$ cat src/rtl/mips_seq_ctrl_pkg.sv
// -----------------------------------------------------------------------------
// mips_seq_pkg
// Shared definitions for the multi-cycle MIPS sequencer: FSM state encoding,
// halt-cause codes, instruction field positions and the PC increment.
// -----------------------------------------------------------------------------
package mips_seq_pkg;

    typedef enum logic [2:0] {
        ST_IDLE      = 3'd0,
        ST_FETCH     = 3'd1,
        ST_DECODE    = 3'd2,
        ST_EXECUTE   = 3'd3,
        ST_WRITEBACK = 3'd4,
        ST_HALT      = 3'd5
    } state_e;

    typedef enum logic [1:0] {
        CAUSE_NONE    = 2'd0,
        CAUSE_DECODE  = 2'd1,
        CAUSE_TIMEOUT = 2'd2
    } halt_cause_e;

    localparam int OPCODE_MSB = 31;
    localparam int OPCODE_LSB = 26;
    localparam int FUNCT_MSB  = 5;
    localparam int FUNCT_LSB  = 0;

    localparam logic [31:0] PC_INCR = 32'd4;

    function automatic logic [5:0] inst_opcode(input logic [31:0] word);
        return word[OPCODE_MSB:OPCODE_LSB];
    endfunction

    function automatic logic [5:0] inst_funct(input logic [31:0] word);
        return word[FUNCT_MSB:FUNCT_LSB];
    endfunction

endpackage

$ cat src/rtl/mips_seq_ctrl_if.sv
// -----------------------------------------------------------------------------
// mips_seq_ctrl_if
// Instruction-memory request/acknowledge port between the sequencer and memory.
//   imem_req   : fetch request (sequencer -> memory)
//   imem_addr  : fetch address, 32 bits (sequencer -> memory)
//   imem_ack   : fetch data valid this cycle (memory -> sequencer)
//   imem_rdata : instruction word, 32 bits (memory -> sequencer)
// -----------------------------------------------------------------------------
interface mips_seq_ctrl_if;
    logic        imem_req;
    logic [31:0] imem_addr;
    logic        imem_ack;
    logic [31:0] imem_rdata;

    modport master (
        output imem_req,
        output imem_addr,
        input  imem_ack,
        input  imem_rdata
    );

    modport slave (
        input  imem_req,
        input  imem_addr,
        output imem_ack,
        output imem_rdata
    );
endinterface

$ cat src/rtl/mips_seq_ctrl_fetch_watchdog.sv
// -----------------------------------------------------------------------------
// fetch_watchdog
// 8-bit down-counter bounding the number of FETCH cycles spent waiting for an
// acknowledge. Clear reloads LIMIT-1; each enabled cycle decrements, stopping
// at zero. terminal_o is high while the count is zero, i.e. during the
// LIMIT-th counted cycle.
// Ports:
//   clock_i    : clock
//   reset_i    : synchronous active-low reset
//   clear_i    : reload the counter
//   enable_i   : count this cycle
//   terminal_o : limit reached
// -----------------------------------------------------------------------------
module fetch_watchdog #(
    parameter int unsigned LIMIT = 16
) (
    input  logic clock_i,
    input  logic reset_i,
    input  logic clear_i,
    input  logic enable_i,
    output logic terminal_o
);

    localparam logic [7:0] LOAD = 8'(LIMIT - 1);

    logic [7:0] count_q;
    logic [7:0] count_d;

    always_comb begin
        count_d = count_q;
        if (clear_i) begin
            count_d = LOAD;
        end else if (enable_i && (count_q != 8'd0)) begin
            count_d = count_q - 8'd1;
        end
    end

    always_ff @(posedge clock_i) begin
        if (!reset_i) begin
            count_q <= LOAD;
        end else begin
            count_q <= count_d;
        end
    end

    assign terminal_o = (count_q == 8'd0);

endmodule

$ cat src/rtl/mips_seq_ctrl.sv
// -----------------------------------------------------------------------------
// mips_seq_ctrl
// Multi-cycle sequencer for the single-issue MIPS ALU datapath. Fetches an
// instruction over the imem port, holds it in the instruction register that
// feeds the external decoder, then steps DECODE -> EXECUTE -> WRITEBACK.
// Owns the PC, the retired-instruction count and the halt state.
//
// state      | meaning
// -----------+--------------------------------------------------------------
// IDLE       | waiting for run_i
// FETCH      | imem_req high, waiting for imem_ack (watchdog running)
// DECODE     | decoder reads inst_o; sample dec_except_i / dec_writeenable_i
// EXECUTE    | alu_stage_o high
// WRITEBACK  | rf_wr_en_o = we_q, retired_o high, pc/instret advance
// HALT       | sticky; only reset leaves
//
// Ports:
//   clock_i, reset_i         : clock, synchronous active-low reset
//   run_i                    : checked in IDLE and WRITEBACK only
//   imem                     : instruction-memory port (master side)
//   inst_o                   : instruction register
//   dec_writeenable_i        : decoder write enable for inst_o
//   dec_except_i             : decoder illegal-instruction flag
//   alu_stage_o              : EXECUTE strobe
//   rf_wr_en_o, retired_o    : WRITEBACK strobes
//   pc_o, instret_o          : PC and retired count
//   halted_o, halt_cause_o   : halt flag and cause (0 none, 1 decode, 2 timeout)
// -----------------------------------------------------------------------------
module mips_seq_ctrl
    import mips_seq_pkg::*;
#(
    parameter logic [31:0] RESET_PC      = 32'h0040_0000,
    parameter int unsigned FETCH_TIMEOUT = 16
) (
    input  logic                 clock_i,
    input  logic                 reset_i,
    input  logic                 run_i,
    mips_seq_ctrl_if.master      imem,
    output logic [31:0]          inst_o,
    input  logic                 dec_writeenable_i,
    input  logic                 dec_except_i,
    output logic                 alu_stage_o,
    output logic                 rf_wr_en_o,
    output logic                 retired_o,
    output logic [31:0]          pc_o,
    output logic [31:0]          instret_o,
    output logic                 halted_o,
    output logic [1:0]           halt_cause_o
);

    state_e      state_q,   state_d;
    logic [31:0] pc_q,      pc_d;
    logic [31:0] inst_q,    inst_d;
    logic [31:0] instret_q, instret_d;
    logic        we_q,      we_d;
    halt_cause_e cause_q,   cause_d;

    logic wd_clear;
    logic wd_enable;
    logic wd_terminal;

    // The watchdog only counts inside FETCH; any other state reloads it so
    // every fetch starts with the full budget.
    assign wd_clear  = (state_q != ST_FETCH);
    assign wd_enable = (state_q == ST_FETCH) && !imem.imem_ack;

    fetch_watchdog #(
        .LIMIT (FETCH_TIMEOUT)
    ) u_fetch_watchdog (
        .clock_i    (clock_i),
        .reset_i    (reset_i),
        .clear_i    (wd_clear),
        .enable_i   (wd_enable),
        .terminal_o (wd_terminal)
    );

    always_comb begin
        state_d   = state_q;
        pc_d      = pc_q;
        inst_d    = inst_q;
        instret_d = instret_q;
        we_d      = we_q;
        cause_d   = cause_q;

        case (state_q)
            ST_IDLE: begin
                if (run_i) begin
                    state_d = ST_FETCH;
                end
            end
            ST_FETCH: begin
                // Ack takes priority over a watchdog expiring in the same cycle.
                if (imem.imem_ack) begin
                    inst_d  = imem.imem_rdata;
                    state_d = ST_DECODE;
                end else if (wd_terminal) begin
                    cause_d = CAUSE_TIMEOUT;
                    state_d = ST_HALT;
                end
            end
            ST_DECODE: begin
                if (dec_except_i) begin
                    cause_d = CAUSE_DECODE;
                    state_d = ST_HALT;
                end else begin
                    we_d    = dec_writeenable_i;
                    state_d = ST_EXECUTE;
                end
            end
            ST_EXECUTE: begin
                state_d = ST_WRITEBACK;
            end
            ST_WRITEBACK: begin
                pc_d      = pc_q + PC_INCR;
                instret_d = instret_q + 32'd1;
                state_d   = run_i ? ST_FETCH : ST_IDLE;
            end
            ST_HALT: begin
                state_d = ST_HALT;
            end
            default: begin
                state_d = ST_IDLE;
            end
        endcase
    end

    always_ff @(posedge clock_i) begin
        if (!reset_i) begin
            state_q   <= ST_IDLE;
            pc_q      <= RESET_PC;
            inst_q    <= 32'd0;
            instret_q <= 32'd0;
            we_q      <= 1'b0;
            cause_q   <= CAUSE_NONE;
        end else begin
            state_q   <= state_d;
            pc_q      <= pc_d;
            inst_q    <= inst_d;
            instret_q <= instret_d;
            we_q      <= we_d;
            cause_q   <= cause_d;
        end
    end

    // Strobes depend only on registered state, so they cannot glitch.
    assign imem.imem_req  = (state_q == ST_FETCH);
    assign imem.imem_addr = pc_q;
    assign alu_stage_o    = (state_q == ST_EXECUTE);
    assign rf_wr_en_o     = (state_q == ST_WRITEBACK) && we_q;
    assign retired_o      = (state_q == ST_WRITEBACK);
    assign halted_o       = (state_q == ST_HALT);

    assign inst_o       = inst_q;
    assign pc_o         = pc_q;
    assign instret_o    = instret_q;
    assign halt_cause_o = cause_q;

endmodule

$ cat src/flat_wrapper.sv
// flat-port wrapper written by rule: the top's interface ports become plain ports
module mips_seq_ctrl_flat import mips_seq_pkg::*;
#(
    parameter logic [31:0] RESET_PC      = 32'h0040_0000,
    parameter int unsigned FETCH_TIMEOUT = 16
)
  (clock_i, reset_i, run_i, inst_o, dec_writeenable_i, dec_except_i, alu_stage_o, rf_wr_en_o, retired_o, pc_o, instret_o, halted_o, halt_cause_o, imem_imem_req, imem_imem_addr, imem_imem_ack, imem_imem_rdata);
  mips_seq_ctrl_if imem_i ();
  input  logic clock_i;
  input  logic reset_i;
  input  logic run_i;
  output logic [31:0] inst_o;
  input  logic dec_writeenable_i;
  input  logic dec_except_i;
  output logic alu_stage_o;
  output logic rf_wr_en_o;
  output logic retired_o;
  output logic [31:0] pc_o;
  output logic [31:0] instret_o;
  output logic halted_o;
  output logic [1:0] halt_cause_o;
  output wire logic [$bits(imem_i.imem_req)-1:0] imem_imem_req;
  output wire logic [$bits(imem_i.imem_addr)-1:0] imem_imem_addr;
  input wire logic [$bits(imem_i.imem_ack)-1:0] imem_imem_ack;
  input wire logic [$bits(imem_i.imem_rdata)-1:0] imem_imem_rdata;
  assign imem_imem_req = imem_i.imem_req;
  assign imem_imem_addr = imem_i.imem_addr;
  assign imem_i.imem_ack = imem_imem_ack;
  assign imem_i.imem_rdata = imem_imem_rdata;
  mips_seq_ctrl #(.RESET_PC(RESET_PC), .FETCH_TIMEOUT(FETCH_TIMEOUT)) u_core (.clock_i(clock_i), .reset_i(reset_i), .run_i(run_i), .imem(imem_i), .inst_o(inst_o), .dec_writeenable_i(dec_writeenable_i), .dec_except_i(dec_except_i), .alu_stage_o(alu_stage_o), .rf_wr_en_o(rf_wr_en_o), .retired_o(retired_o), .pc_o(pc_o), .instret_o(instret_o), .halted_o(halted_o), .halt_cause_o(halt_cause_o));
endmodule
$ cat config.mk
export PLATFORM = asap7
export DESIGN_NAME = mips_seq_ctrl_flat
export DESIGN_NICKNAME = d
export VERILOG_FILES = /design/src/rtl/mips_seq_ctrl_pkg.sv /design/src/rtl/mips_seq_ctrl_if.sv /design/src/rtl/mips_seq_ctrl_fetch_watchdog.sv /design/src/rtl/mips_seq_ctrl.sv /design/src/flat_wrapper.sv
export SDC_FILE = /design/constraint.sdc
export NUM_CORES = 1
export LEC_CHECK = 0
export BUFFER_PORTS_ARGS = -buffer_cell BUFx2_ASAP7_75t_R
export CAP_MARGIN = 30
export CORE_MARGIN = 1
export CORE_UTILIZATION = 23
export CORNER = TC
export DETAILED_ROUTE_END_ITERATION = 6
export SLEW_MARGIN = 40
export SYNTH_ARGS = -nofsm -noshare
export SYNTH_HDL_FRONTEND = slang
export SYNTH_SLANG_ARGS = --single-unit
$ cat constraint.sdc
# times in ps, capacitances in fF
create_clock -name clock_i -period 410 [get_ports clock_i]
set_input_delay 61.5 -clock clock_i [delete_from_list [all_inputs] [get_ports clock_i]]
set_output_delay 61.5 -clock clock_i [all_outputs]
set_load 1 [all_outputs]
**Word-level counts from Yosys, hierarchy flattened**

Cells that the tools add are included.

- Add/subtract/negate cells: 3
- Equality and inequality tests: 11
- Bitwise operators: 2
- Muxes and demuxes: 10
- Reductions and logical operators: 13

Operators by type and width:

| operator | count |
|---|---|
| $add 32x1->32 const B | 1 |
| $add 32x3->32 const B | 1 |
| $pmux 3 s6 | 1 |
| $mux 3 | 4 |
| $logic_not 8->1 | 1 |
| $reduce_bool 8->1 | 1 |
| $sub 8x1->8 const B | 1 |
| $eq 3x2->1 const B | 2 |
| $eq 3x3->1 const B | 2 |
| $mux 2 | 3 |
| $ne 2x2->1 const B | 3 |
| $ne 3x1->1 const B | 2 |
| $reduce_and 2->1 | 3 |
| $pmux 2 s2 | 1 |
| $reduce_and 4->1 | 1 |
| $eq 3x1->1 const B | 1 |
| $logic_and 1x1->1 | 3 |
| $logic_not 3->1 | 1 |
| $ne 2x1->1 const B | 1 |
| $not 1->1 | 2 |
| $reduce_bool 2->1 | 1 |
| $reduce_or 2->1 | 1 |
| $logic_not 1->1 | 1 |
| $mux 1 | 1 |

- Logic and storage cells: 46
- Bits of input ports: 38
- Bits in registers: 110

**Longest topological paths before layout**

Gate-level depths: netlist of run 1.

- Depth in word-level cells: 4
- Mapped depth: 7
- Mapped depth without buffers: 5

**By module**

From an unflattened synthesis of run 1, not the netlist that was laid out.

- Cells, all modules: 631
- Area, all modules: 77.697 µm²

Modules (own cells, without submodules):

| module | seq. area each (µm²) | instances | cells an instance | area each (µm²) |
|---|---|---|---|---|
| mips_seq_ctrl | 29.160 | 1 | 583 | 71.121 |
| fetch_watchdog | 2.333 | 1 | 48 | 6.576 |

**Worst setup path before layout of run 1**

No wires, ideal clock.

- Path type: register to register
- Start: register u_core.pc_q[8] (netlist: u_core.imem.imem_addr[8])
- End: register u_core.pc_q[31] (netlist: u_core.imem.imem_addr[31])
- Arrival: 282.2 ps
- Buffers on the path: 0
- Clock period less this slack: 302.4 ps
- Cell stages (with the launch flop): 6
- Slack: 107.6 ps
- Cells stage by stage: DFFHQNx1 -> OR4x1 -> OR5x2 -> OR5x1 -> OAI21x1 -> AND3x2

- Cells in the longest elaborated chain, start to end: 1

Ends and longest elaborated chain:

| element | RTL line | source |
|---|---|---|
| start, declared | mips_seq_ctrl.sv:52 | `logic [31:0] pc_q, pc_d;` |
| start signal, assigned | mips_seq_ctrl.sv:137 | `pc_q <= pc_d;` |
| $add 32x3->32 | mips_seq_ctrl.sv:114 | `pc_d = pc_q + PC_INCR;` |

No other way between the ends.
A chain may end at the register's enable or synchronous reset.

**Final worst setup path of run 1**

- Start: register u_core.state_q[0]
- End: output port imem_imem_req

- Cells in the longest elaborated chain, start to end: 1

Ends and longest elaborated chain:

| element | RTL line | source |
|---|---|---|
| start, declared | mips_seq_ctrl.sv:51 | `state_e state_q, state_d;` |
| start signal, assigned | mips_seq_ctrl.sv:136 | `state_q <= state_d;` |
| $eq 3x1->1 | mips_seq_ctrl.sv:146 | `assign imem.imem_req = (state_q == ST_FETCH);` |
| end, declared | flat_wrapper.sv:22 | `output wire logic [$bits(imem_i.imem_req)-1:0] imem_imem_req;` |

No other way between the ends.

==> qor.csv, run 1 <==
stage,metric,value,unit
outcome,result of the run,"complete, no violations",
yosys,post-synthesis register bit count,108,
critical_path,kind of critical path,register to primary output,
place,DP Area,89.94,um2
sta,Worst Max-Slew Pin Slew,150.0,ps
detailed_routing,wire length on M4,232,um
clock_tree,maximum clock insertion buffer count,2,
pwr,VDD IR max,0.002541,V
cells_and_area,"most common cell after layout, fill and taps aside",BUFx2_ASAP7_75t_R,
yosys,synthesized netlist cell count,627,
die,Die Span X,20.41,um
yosys,Mapped Area,77.99,um2
cells_and_area,post-route cell area,92.16,um2
sta,worst slew margin relative to its limit,53.12,%
yosys,async set-reset flop share out of synthesis,0,%
critical_path,cell type of the slowest stage on the worst timing path,DFFHQNx1_ASAP7_75t_R,
place,Cell Count Post-Placement,874,
detailed_routing,Initial DRC Count,97,
sta,RSZ-0062 raised after global routing,false,
clock_tree,number of clock sinks,108,
cells_and_area,signed area change from the synthesized netlist to the final layout,18.17,%
pwr,fraction of power spent switching nets,24.34,%
pwr,static leakage power,91.74,nW
sta,sum of negative setup slack,0,ps
pwr,Int Pwr,0.4482,mW
die,Total Die Area,416.7,um2
grt,Total Routing Usage GR,5.258,%
clock_tree,clock tree from TritonCTS,done,
yosys,number of synthesis warnings,1,
clock_tree,Resized Gates After CTS,0,
min_path,Hold WC Path Type,primary input to register,
critical_path,"critical path fanouts, max",36,
detailed_routing,total routed wire length on the M2 layer,732,um
die,vertical die dimension,20.41,um
place,Routability Congestion,0.5354,
pwr,switching power of the nets,0.1442,mW
critical_path,arrival time of data at the critical path endpoint,313,ps
cells_and_area,net count of the finished layout,789,
detailed_routing,wire length after detailed routing,1819,um
cells_and_area,diode insertion count for antenna repair,0,
yosys,Most used DFF post-synth,DFFHQNx1_ASAP7_75t_R,
clock_tree,clock transition at the register clock pins on the worst setup and hold paths after CTS,34,ps
pwr,fraction of power consumed by combinational cells,10.3,%
pwr,Clk network pwr share,35.0,%
clock_tree,number of hold buffers added after cts,0,
sta,peak clock frequency supported by timing,2669,MHz
clock_tree,clock buffer count from CTS,9,
die,starting density of the core,23.48,%
detailed_routing,residual antenna-violating net count after detailed routing,0,
place,DP Wirelength,1372,um
critical_path,Worst setup EP type,primary output,
cells_and_area,fillers,1554,
sta,Slew Limit Fails,0,
sta,crit share post-route,91.39,%
job,reported max-cap violation count,0,
detailed_routing,vias per inst,6.538,
sta,worst clock skew,6.625,ps
cells_and_area,final non-filler cell total,890,
grt,first-pass GRT wire length,2775,um
critical_path,kind of start point of the critical path,register,
pwr,Sequential Power Share,54.7,%
clock_tree,Post CTS Setup Buffer Count,0,
yosys,library cells used by synthesis,28,
die,num rows,67,
detailed_routing,highest metal used,M5,
sta,final period demand of the worst path,374.7,ps
place,count of buffers from port buffering,168,
place,dpl ws,76.46,ps
die,IO Pins,173,
detailed_routing,WL M3,794,um
clock_tree,buffer type at the clock tree root,BUFx4_ASAP7_75t_R,
grt,maximum number of pins on one net before global-route repair,37,
sta,final critical-path setup slack,35.30,ps
detailed_routing,number of remaining DRC errors,0,
grt,via count of the first global-routing pass,5394,
sta,number of hold-slack violations in the final timing report,0,
critical_path,required time at the endpoint of the critical path,349,ps
yosys,portion of the post-synthesis area used by sequential elements,40.38,%
critical_path,CP peak stage delay,71,ps
critical_path,CP Cell Sequence,INVx1 > AND3x1 > BUFx3 > BUFx2,
cells_and_area,core utilization of the finished layout,27.75,%
detailed_routing,first-pass iteration count of the detailed router,4,
cells_and_area,share of cells above drive strength 1,41.67,%
pwr,total power per unit cell area,6428,nW/um2
die,area of the core,332.1,um2
clock_tree,latest clock arrival within the worst-skew pair,70,ps
detailed_routing,routed vias,5819,
clock_tree,H-tree levels,3,
sta,number of endpoints failing setup at the final stage,0,
yosys,syn_area_per_cell,0.1244,um2
grt,GR Overflow Total,0,
detailed_routing,DR WL/cell,2.044,um
cells_and_area,"commonest cells after routing, fill and taps aside","BUFx2_ASAP7_75t_R (168), DFFHQNx1_ASAP7_75t_R (108), INVx1_ASAP7_75t_R (104)",
worst max-delay path, delay by kind of cell, from the launching register on:
| family | cells | cell delay (ps) |
|---|---|---|
| flops | 1 | 71 |
| simple gates | 1 | 37 |
| buf+inv | 3 | 124 |
layout make-up:
type | count | area, um2 | share of cell area, %
tap | 134 | 3.907 | 4.240
clock buffer | 14 | 1.997 | 2.167
timing repair buffer | 177 | 13.03 | 14.14
inverter | 104 | 4.549 | 4.936
clock inverter | 2 | 0.2187 | 0.2373
tie | 4 | 0.1750 | 0.1898
sequential | 108 | 31.49 | 34.17
multi-input combinational | 347 | 36.79 | 39.91
final timing paths:
path         depth (start not counted)                            endpoint  slack [ps]                               start
max                                  4                       imem_imem_req          35                   u_core.state_q[0]
max reg2reg                          5           u_core.imem.imem_addr[31]          73            u_core.imem.imem_addr[8]
min reg2reg                          1  u_core.u_fetch_watchdog.count_q[3]          51  u_core.u_fetch_watchdog.count_q[3]
min                                  2                    u_core.inst_o[2]          19                  imem_imem_rdata[2]
layer usage:
| layer | vias to the layer above | global-route usage [%] |
|---|---|---|
| M1 | 2292 | - |
| M2 | 3071 | 11.77 |
| M3 | 368 | 9.503 |
| M4 | 88 | 3.323 |
| M5 | 0 | 1.284 |
| M6 | 0 | 0 |
| M7 | - | 0 |
metrics by stage:
stage / total power, mW / hold WS, ps
5_1_grt: 0.6105 / 12.35
6_report: 0.5924 / 19.20
2_1_floorplan: 0.3819 / 50.17
3_5_place_dp: 0.3996 / 52.24
4_1_cts: 0.5992 / 15.94
3_3_place_gp: 0.3996 / 51.59
power groups by stage:
stage | logic, mW | clock network [mW] | registers (mW)
after floorplan | 0.0445 | 0 | 0.337
after global placement | 0.0614 | 0 | 0.338
after detailed placement | 0.0614 | 0 | 0.338
after CTS | 0.0618 | 0.213 | 0.324
after global routing | 0.0649 | 0.221 | 0.325
final | 0.0611 | 0.207 | 0.324
flip-flops by register name (all words and copies together) (netlist names):
| name | flops |
|---|---|
| u_core.halt_cause_o | 2 |
| u_core.inst_o | 32 |
| u_core.state_q | 3 |
| u_core.u_fetch_watchdog.count_q | 8 |
| u_core.we_q | 1 |
| u_core.instret_o | 32 |
| u_core.imem.imem_addr | 30 |
cell usage after synthesis (2+ instances only):
| master | number | area (um2) |
|---|---|---|
| AND3x1_ASAP7_75t_R | 28 | 2.449 |
| NAND2x1_ASAP7_75t_R | 22 | 1.925 |
| AND2x2_ASAP7_75t_R | 35 | 3.062 |
| BUFx2_ASAP7_75t_R | 63 | 4.593 |
| OR4x1_ASAP7_75t_R | 36 | 3.674 |
| INVx1_ASAP7_75t_R | 104 | 4.549 |
| OA211x2_ASAP7_75t_R | 38 | 4.432 |
| AND2x4_ASAP7_75t_R | 4 | 0.5832 |
| OR5x1_ASAP7_75t_R | 18 | 2.100 |
| DFFHQNx1_ASAP7_75t_R | 108 | 31.49 |
| AOI21x1_ASAP7_75t_R | 2 | 0.2333 |
| AND4x1_ASAP7_75t_R | 7 | 0.7144 |
| XNOR2x1_ASAP7_75t_R | 13 | 2.274 |
| NOR2x1_ASAP7_75t_R | 4 | 0.3499 |
| OAI21x1_ASAP7_75t_R | 18 | 2.100 |
| OA21x2_ASAP7_75t_R | 2 | 0.2041 |
| OR3x1_ASAP7_75t_R | 35 | 3.062 |
| OR5x2_ASAP7_75t_R | 2 | 0.2624 |
| AO21x1_ASAP7_75t_R | 39 | 3.412 |
| XNOR2x2_ASAP7_75t_R | 26 | 4.170 |
| BUFx6f_ASAP7_75t_R | 3 | 0.4374 |
| OR2x2_ASAP7_75t_R | 14 | 1.225 |
cells by family after synthesis:
family,share of synthesized area (%)
flip-flops,40.38
buffers and inverters,12.39
other,0.05609
XOR/XNOR,8.263
AO/OA/AOI/OAI,13.54
AND/OR/NAND/NOR,25.37
No activity file was read; power rests on OpenSTA's default activity.
==> run 2, diff against run 1 <==
- SYNTH_HIERARCHICAL: unset -> 1
- SYNTH_MINIMUM_KEEP_SIZE: unset -> 0
==> run 2 against run 1 <==
Area after synthesis down 0.37%. Utilization decreased by 0.059 points. Worst setup slack worse by 8.1 ps. Power is 1.6% lower.
==> qor.csv, run 2 <==
stage,metric,value,unit,change
critical_path,Worst setup EP type,primary output,,unchanged
grt,first-pass GRT wire length,2766,um,was 2775 um
critical_path,"critical path fanouts, max",33,,was 36
pwr,fraction of power consumed by combinational cells,11.2,%,was 10.3%
place,DP Wirelength,1372,um,about the same
yosys,cell type with the largest total area after synthesis,DFFHQNx1_ASAP7_75t_R,,unchanged
critical_path,required time at the endpoint of the critical path,349,ps,about the same
pwr,switching power of the nets,0.1475,mW,was 0.1442 mW
pwr,fraction of power spent switching nets,25.30,%,was 24.34%
clock_tree,clock buffer count from CTS,9,,unchanged
grt,maximum number of pins on one net before global-route repair,66,,was 37
yosys,post-synthesis register bit count,108,,unchanged
detailed_routing,Initial DRC Count,156,,was 97
yosys,Most used DFF post-synth,DFFHQNx1_ASAP7_75t_R,,unchanged
cells_and_area,net count of the finished layout,791,,was 789
min_path,Hold Path Cell Cnt,2,,unchanged
detailed_routing,routed vias,5647,,was 5819
die,num rows,67,,unchanged
min_path,Hold WC Path Type,primary input to register,,unchanged
grt,Total Routing Usage GR,5.289,%,was 5.258%
yosys,syn_area_per_cell,0.1231,um2,was 0.1244 um2
yosys,portion of the post-synthesis area used by sequential elements,40.53,%,was 40.38%
sta,worst slew margin relative to its limit,63.97,%,was 53.12%
critical_path,CP Cell Sequence,NAND2x1 > OR2x2 > INVx1 > BUFx3 > BUFx2,,was INVx1 > AND3x1 > BUFx3 > BUFx2
cells_and_area,share of cells above drive strength 1,42.61,%,was 41.67%
yosys,Mapped Area,77.70,um2,was 77.99 um2
place,Routability Congestion,0.5255,,was 0.5354
detailed_routing,residual antenna-violating net count after detailed routing,0,,unchanged
detailed_routing,first-pass iteration count of the detailed router,3,,was 4
cells_and_area,"most common cell after layout, fill and taps aside",BUFx2_ASAP7_75t_R,,unchanged
pwr,total power per unit cell area,6358,nW/um2,was 6428 nW/um2
yosys,top-area cell type share of the netlist area,40.53,%,was 40.38%
sta,peak clock frequency supported by timing,2612,MHz,was 2669 MHz
die,area of the core,331.2,um2,was 332.1 um2
critical_path,count of cells along the worst register-to-register path,6,,was 5
detailed_routing,number of remaining DRC errors,0,,unchanged
sta,sum of negative setup slack,0,ps,unchanged
die,Die Span X,20.38,um,was 20.41 um
critical_path,cell type of the slowest stage on the worst timing path,DFFHQNx2_ASAP7_75t_R,,was DFFHQNx1_ASAP7_75t_R
critical_path,CP peak stage delay,86,ps,was 71 ps
critical_path,kind of cell adding the most delay to the critical path,buffers and inverters,,unchanged
min_path,hold endpoint,u_core/inst_o[17],,was u_core.inst_o[2]
yosys,number of synthesis warnings,34,,was 1
min_path,hold_sp,imem_imem_rdata[17],,was imem_imem_rdata[2]
sta,crit share post-route,93.37,%,was 91.39%
yosys,async set-reset flop share out of synthesis,0,%,unchanged
clock_tree,clock tree from TritonCTS,done,,unchanged
grt,GR Overflow Total,0,,unchanged
clock_tree,latest clock arrival within the worst-skew pair,70,ps,about the same
pwr,Sequential Power Share,55.9,%,was 54.7%
cells_and_area,"commonest cells after routing, fill and taps aside","BUFx2_ASAP7_75t_R (169), INVx1_ASAP7_75t_R (108), DFFHQNx1_ASAP7_75t_R (107)",,"was BUFx2_ASAP7_75t_R (168), DFFHQNx1_ASAP7_75t_R (108), INVx1_ASAP7_75t_R (104)"
clock_tree,H-tree levels,3,,unchanged
critical_path,kind of start point of the critical path,register,,unchanged
clock_tree,buffer type at the clock tree root,BUFx4_ASAP7_75t_R,,unchanged
sta,number of hold-slack violations in the final timing report,0,,unchanged
clock_tree,clock transition at the register clock pins on the worst setup and hold paths after CTS,34,ps,about the same
die,Total Die Area,415.3,um2,was 416.7 um2
pwr,VDD IR max,0.002299,V,was 0.002541 V
grt,via count of the first global-routing pass,5347,,was 5394
detailed_routing,DR WL/cell,2.039,um,was 2.044 um
detailed_routing,wire length after detailed routing,1819,um,unchanged
detailed_routing,vias per inst,6.331,,was 6.538
yosys,library cells used by synthesis,27,,was 28
die,vertical die dimension,20.38,um,was 20.41 um
die,IO Pins,173,,unchanged
critical_path,startpoint of the most critical register-to-register path,u_core/imem.imem_addr[11],,was u_core.imem.imem_addr[8]
sta,RSZ-0062 raised after global routing,false,,unchanged
job,reported max-cap violation count,0,,unchanged
place,count of buffers from port buffering,168,,unchanged
sta,worst clock skew,5.722,ps,was 6.625 ps
pwr,Int Pwr,0.4355,mW,was 0.4482 mW
critical_path,worst flop-to-flop path endpoint,u_core/imem.imem_addr[23],,was u_core.imem.imem_addr[31]
critical_path,register-to-register setup slack,67,ps,was 73 ps
cells_and_area,core utilization of the finished layout,27.69,%,was 27.75%
critical_path,buffers plus inverters on the worst setup path,3,,unchanged
outcome,result of the run,"complete, no violations",,unchanged
cells_and_area,signed area change from the synthesized netlist to the final layout,18.01,%,was 18.17%
sta,final period demand of the worst path,382.8,ps,was 374.7 ps
cells_and_area,fillers,1547,,was 1554
sta,Worst Max-Slew Pin Slew,115.3,ps,was 150.0 ps
yosys,Commonest cells post-synth,"DFFHQNx1_ASAP7_75t_R (108), INVx1_ASAP7_75t_R (108), BUFx2_ASAP7_75t_R (63)",,"was DFFHQNx1_ASAP7_75t_R (108), INVx1_ASAP7_75t_R (104), BUFx2_ASAP7_75t_R (63)"
cells_and_area,diode insertion count for antenna repair,0,,unchanged
pwr,Clk network pwr share,32.9,%,was 35.0%
die,starting density of the core,23.46,%,was 23.48%
pwr,static leakage power,90.80,nW,was 91.74 nW
sta,Slew Limit Fails,0,,unchanged
yosys,cells taking the most area after synthesis,"DFFHQNx1_ASAP7_75t_R (41%), XNOR2x2_ASAP7_75t_R (6.4%), OA211x2_ASAP7_75t_R (6.3%)",,"was DFFHQNx1_ASAP7_75t_R (40%), BUFx2_ASAP7_75t_R (5.9%), INVx1_ASAP7_75t_R (5.8%)"
critical_path,kind of critical path,register to primary output,,unchanged
sta,number of endpoints failing setup at the final stage,0,,unchanged
critical_path,arrival time of data at the critical path endpoint,321,ps,was 313 ps
clock_tree,maximum clock insertion buffer count,2,,unchanged
clock_tree,number of clock sinks,108,,unchanged
yosys,synthesized netlist cell count,631,,was 627
-- run 2: cell type report --
class,count,area [um2],area share [%]
Clock inverter,3,0.3062,0.3339
Clock buffer,13,1.662,1.813
Multi-Input combinational cell,345,36.26,39.55
Inverter,108,4.724,5.152
Sequential cell,108,31.51,34.36
Tie cell,4,0.1750,0.1908
Timing Repair Buffer,177,13.15,14.34
Tap cell,134,3.907,4.261
-- run 2: worst max path at each step --
stage | slack (ps) | endpoint | cells after the start | startpoint
2_1_floorplan | 97 | u_core/imem.imem_addr[29] | 6 | u_core/state_q[0]
3_3_place_gp | 78 | u_core/imem.imem_addr[24] | 6 | u_core/imem.imem_addr[11]
3_5_place_dp | 75 | u_core/imem.imem_addr[24] | 6 | u_core/imem.imem_addr[11]
4_1_cts | 18 | imem_imem_req | 5 | u_core/state_q[2]
5_1_grt | 9 | imem_imem_req | 5 | u_core/state_q[2]
6_report | 27 | imem_imem_req | 5 | u_core/state_q[2]
-- run 2: logic make-up (layout without fill, tap and decap cells) --
kind of cell           count (synthesis)  count (layout)  share of synthesized area, %
AO/OA/AOI/OAI                        114             114                         15.67
XOR/XNOR                              31              31                         6.399
buffers and inverters                177             301                         12.74
flip-flops                           108             108                         40.53
other                                  1               4                       0.05630
AND/OR/NAND/NOR                      200             200                         24.60
-- run 2: worst reg2reg max path, delay by kind of cell (launching register included) --
| kind | cells | stage delay, ps |
|---|---|---|
| AOI/OAI and AO/OA | 1 | 13 |
| buffers and inverters | 1 | 45 |
| and+or+nand+nor | 4 | 200 |
| DFF | 1 | 71 |
-- run 2: power groups by stage --
stage	Sequential [mW]	Clock [mW]	Combinational (mW)
floorplan	0.339	0	0.0477
global placement	0.340	0	0.0655
detailed placement	0.340	0	0.0656
CTS	0.326	0.198	0.0659
global route	0.326	0.207	0.0692
finish	0.326	0.192	0.0652
-- run 2: through the flow --
| step | area (um2) | hold slack (ps) | power (mW) | setup WS, ps | instances |
|---|---|---|---|---|---|
| after floorplan | 77.83 | 55.03 | 0.3869 | 97.14 | 634 |
| after global placement | 89.71 | 57.75 | 0.4056 | 78.36 | 876 |
| after detailed placement | 89.71 | 57.65 | 0.4057 | 75.25 | 876 |
| after CTS | 91.68 | 12.90 | 0.5903 | 18.11 | 892 |
| after global routing | 91.69 | 8.757 | 0.6027 | 9.173 | 892 |
| final | 91.69 | 16.76 | 0.5830 | 27.18 | 892 |
-- run 2: per-layer routing --
metal | vias up | global-route usage, % | routed length, um
M2 | 2965 | 11.32 | 716
M7 | - | 0 | 0
M4 | 120 | 2.404 | 133
M6 | 0 | 0 | 0
M3 | 250 | 9.956 | 848
M1 | 2312 | - | -
M5 | 0 | 2.321 | 120
-- run 2: repair_timing --
action / in CTS / in global routing
hold buffers: 0 / 0
resized for setup: 0 / 1
setup buffers: 0 / 0
setup endpoints to repair: 0 / 1
==> run 3, diff against run 2 <==
- PLACE_DENSITY: unset -> 0.42
==> run 3 against run 2 <==
Power decreased by 0.84%. Via count increased by 0.66%. Count of clock-buffer cells in the layout decreased by 1. Non-clock buffer count increased by 4. Sequential power about the same. Design area about the same. Worst hold slack improved by 1.5 ps.
==> qor.csv, run 3 (synthesis gave the netlist of run 2 again) <==
stage,metric,value,unit,change
outcome,result of the run,"complete, no violations",,unchanged
grt,first-pass GRT wire length,2832,um,was 2766 um
critical_path,arrival time of data at the critical path endpoint,320,ps,was 321 ps
sta,RSZ-0062 raised after global routing,false,,unchanged
clock_tree,clock buffer count from CTS,9,,unchanged
die,num rows,67,,unchanged
sta,crit share post-route,93.08,%,was 93.37%
die,vertical die dimension,20.38,um,unchanged
sta,final period demand of the worst path,381.6,ps,was 382.8 ps
place,DP Wirelength,1377,um,was 1372 um
grt,maximum number of pins on one net before global-route repair,53,,was 66
detailed_routing,first-pass iteration count of the detailed router,4,,was 3
cells_and_area,net count of the finished layout,795,,was 791
critical_path,kind of start point of the critical path,register,,unchanged
detailed_routing,number of remaining DRC errors,0,,unchanged
detailed_routing,residual antenna-violating net count after detailed routing,0,,unchanged
pwr,VDD IR max,0.001806,V,was 0.002299 V
die,area of the core,331.2,um2,unchanged
job,reported max-cap violation count,0,,unchanged
sta,Slew Limit Fails,0,,unchanged
place,Cell Count Post-Placement,880,,was 876
detailed_routing,routed vias,5684,,was 5647
sta,number of endpoints failing setup at the final stage,0,,unchanged
min_path,Hold WC Path Type,primary input to register,,unchanged
clock_tree,buffer type at the clock tree root,BUFx4_ASAP7_75t_R,,unchanged
pwr,static leakage power,91.12,nW,was 90.80 nW
die,Die Span X,20.38,um,unchanged
sta,sum of negative setup slack,0,ps,unchanged
grt,via count of the first global-routing pass,5398,,was 5347
critical_path,Worst setup EP type,primary output,,unchanged
detailed_routing,vias per inst,6.358,,was 6.331
cells_and_area,final non-filler cell total,894,,was 892
clock_tree,number of hold buffers added after cts,0,,unchanged
critical_path,"critical path fanouts, max",33,,unchanged
place,count of buffers from port buffering,168,,unchanged
detailed_routing,wire length after detailed routing,1875,um,was 1819 um
sta,worst slew margin relative to its limit,63.46,%,was 63.97%
critical_path,required time at the endpoint of the critical path,349,ps,about the same
die,starting density of the core,23.46,%,unchanged
sta,number of hold-slack violations in the final timing report,0,,unchanged
cells_and_area,share of cells above drive strength 1,42.76,%,was 42.61%
place,Routability Congestion,0.5147,,was 0.5255
cells_and_area,"commonest cells after routing, fill and taps aside","BUFx2_ASAP7_75t_R (169), INVx1_ASAP7_75t_R (108), DFFHQNx1_ASAP7_75t_R (107)",,unchanged
cells_and_area,signed area change from the synthesized netlist to the final layout,18.13,%,was 18.01%
clock_tree,number of clock sinks,108,,unchanged
clock_tree,clock tree from TritonCTS,done,,unchanged
clock_tree,Post CTS Setup Buffer Count,0,,unchanged
clock_tree,clock transition at the register clock pins on the worst setup and hold paths after CTS,32,ps,was 34 ps
sta,worst clock skew,6.626,ps,was 5.722 ps
die,IO Pins,173,,unchanged
clock_tree,maximum clock insertion buffer count,2,,unchanged
clock_tree,Resized Gates After CTS,0,,unchanged
critical_path,kind of critical path,register to primary output,,unchanged
detailed_routing,Initial DRC Count,102,,was 156
sta,Worst Max-Slew Pin Slew,116.9,ps,was 115.3 ps
cells_and_area,diode insertion count for antenna repair,0,,unchanged
cells_and_area,"most common cell after layout, fill and taps aside",BUFx2_ASAP7_75t_R,,unchanged
grt,GR Overflow Total,0,,unchanged
clock_tree,H-tree levels,3,,unchanged
detailed_routing,DR WL/cell,2.097,um,was 2.039 um
grt,Total Routing Usage GR,5.480,%,was 5.289%
pwr,total power per unit cell area,6299,nW/um2,was 6358 nW/um2
sta,peak clock frequency supported by timing,2620,MHz,was 2612 MHz
clock_tree,latest clock arrival within the worst-skew pair,71,ps,was 70 ps
die,Total Die Area,415.3,um2,unchanged
## run 3: critical path: stages, from the launching register on
cell and delay [ps]:
DFFHQNx2_ASAP7_75t_R 86, NAND2x1_ASAP7_75t_R 31, OR2x2_ASAP7_75t_R 29, INVx1_ASAP7_75t_R 13
BUFx3_ASAP7_75t_R 42, BUFx2_ASAP7_75t_R 38
## run 3: final timing paths
path	depth (start not counted)	slack, ps	end	from
hold reg to reg	1	58	u_core/u_fetch_watchdog/count_q[7]	u_core/u_fetch_watchdog/count_q[7]
hold / removal	2	18	u_core/inst_o[1]	imem_imem_rdata[1]
setup / recovery	5	28	imem_imem_req	u_core/state_q[2]
setup reg to reg	6	57	u_core/imem.imem_addr[25]	u_core/imem.imem_addr[11]
## run 3: layout make-up
cell class              instances  area [um2]
fillers                      1563       239.4
multi-input cells             345       36.26
flip-flops and latches        108       31.51
repair buffers                181       13.38
inverters                     108       4.724
well taps                     134       3.907
clock buffers                  12       1.633
clock inverters                 2      0.1895
tie cells                       4      0.1750
## run 3: routing by layer
metal / up-vias / track usage (%) / routed length, um / share of wire [%]
M5: 0 / 2.577 / 112 / 6.0
M3: 236 / 10.11 / 850 / 45
M4: 122 / 2.054 / 127 / 6.8
M7: - / 0 / 0 / 0
M2: 3008 / 12.20 / 785 / 42
M6: 0 / 0 / 0 / 0
M1: 2318 / - / - / -
## run 3: stage by stage
stage / setup WS (ps) / cell area (um2) / util [%] / hold slack [ps] / power (mW)
final: 28.36 / 91.78 / 27.72 / 18.27 / 0.5781
after floorplan: 97.14 / 77.83 / - / 55.03 / 0.3869
after global routing: 8.275 / 91.78 / 27.72 / 10.58 / 0.5979
after global placement: 61.01 / 89.94 / 27.16 / 58.51 / 0.4075
after CTS: 18.43 / 91.77 / 27.71 / 13.41 / 0.5853
after detailed placement: 56.83 / 89.94 / 27.16 / 58.55 / 0.4071
## run 3: power by group
part / switching (mW) / internal, mW
Combinational: 0.0329 / 0.0333
Sequential: 0.00358 / 0.323
Clock: 0.106 / 0.0795
Total: 0.143 / 0.435
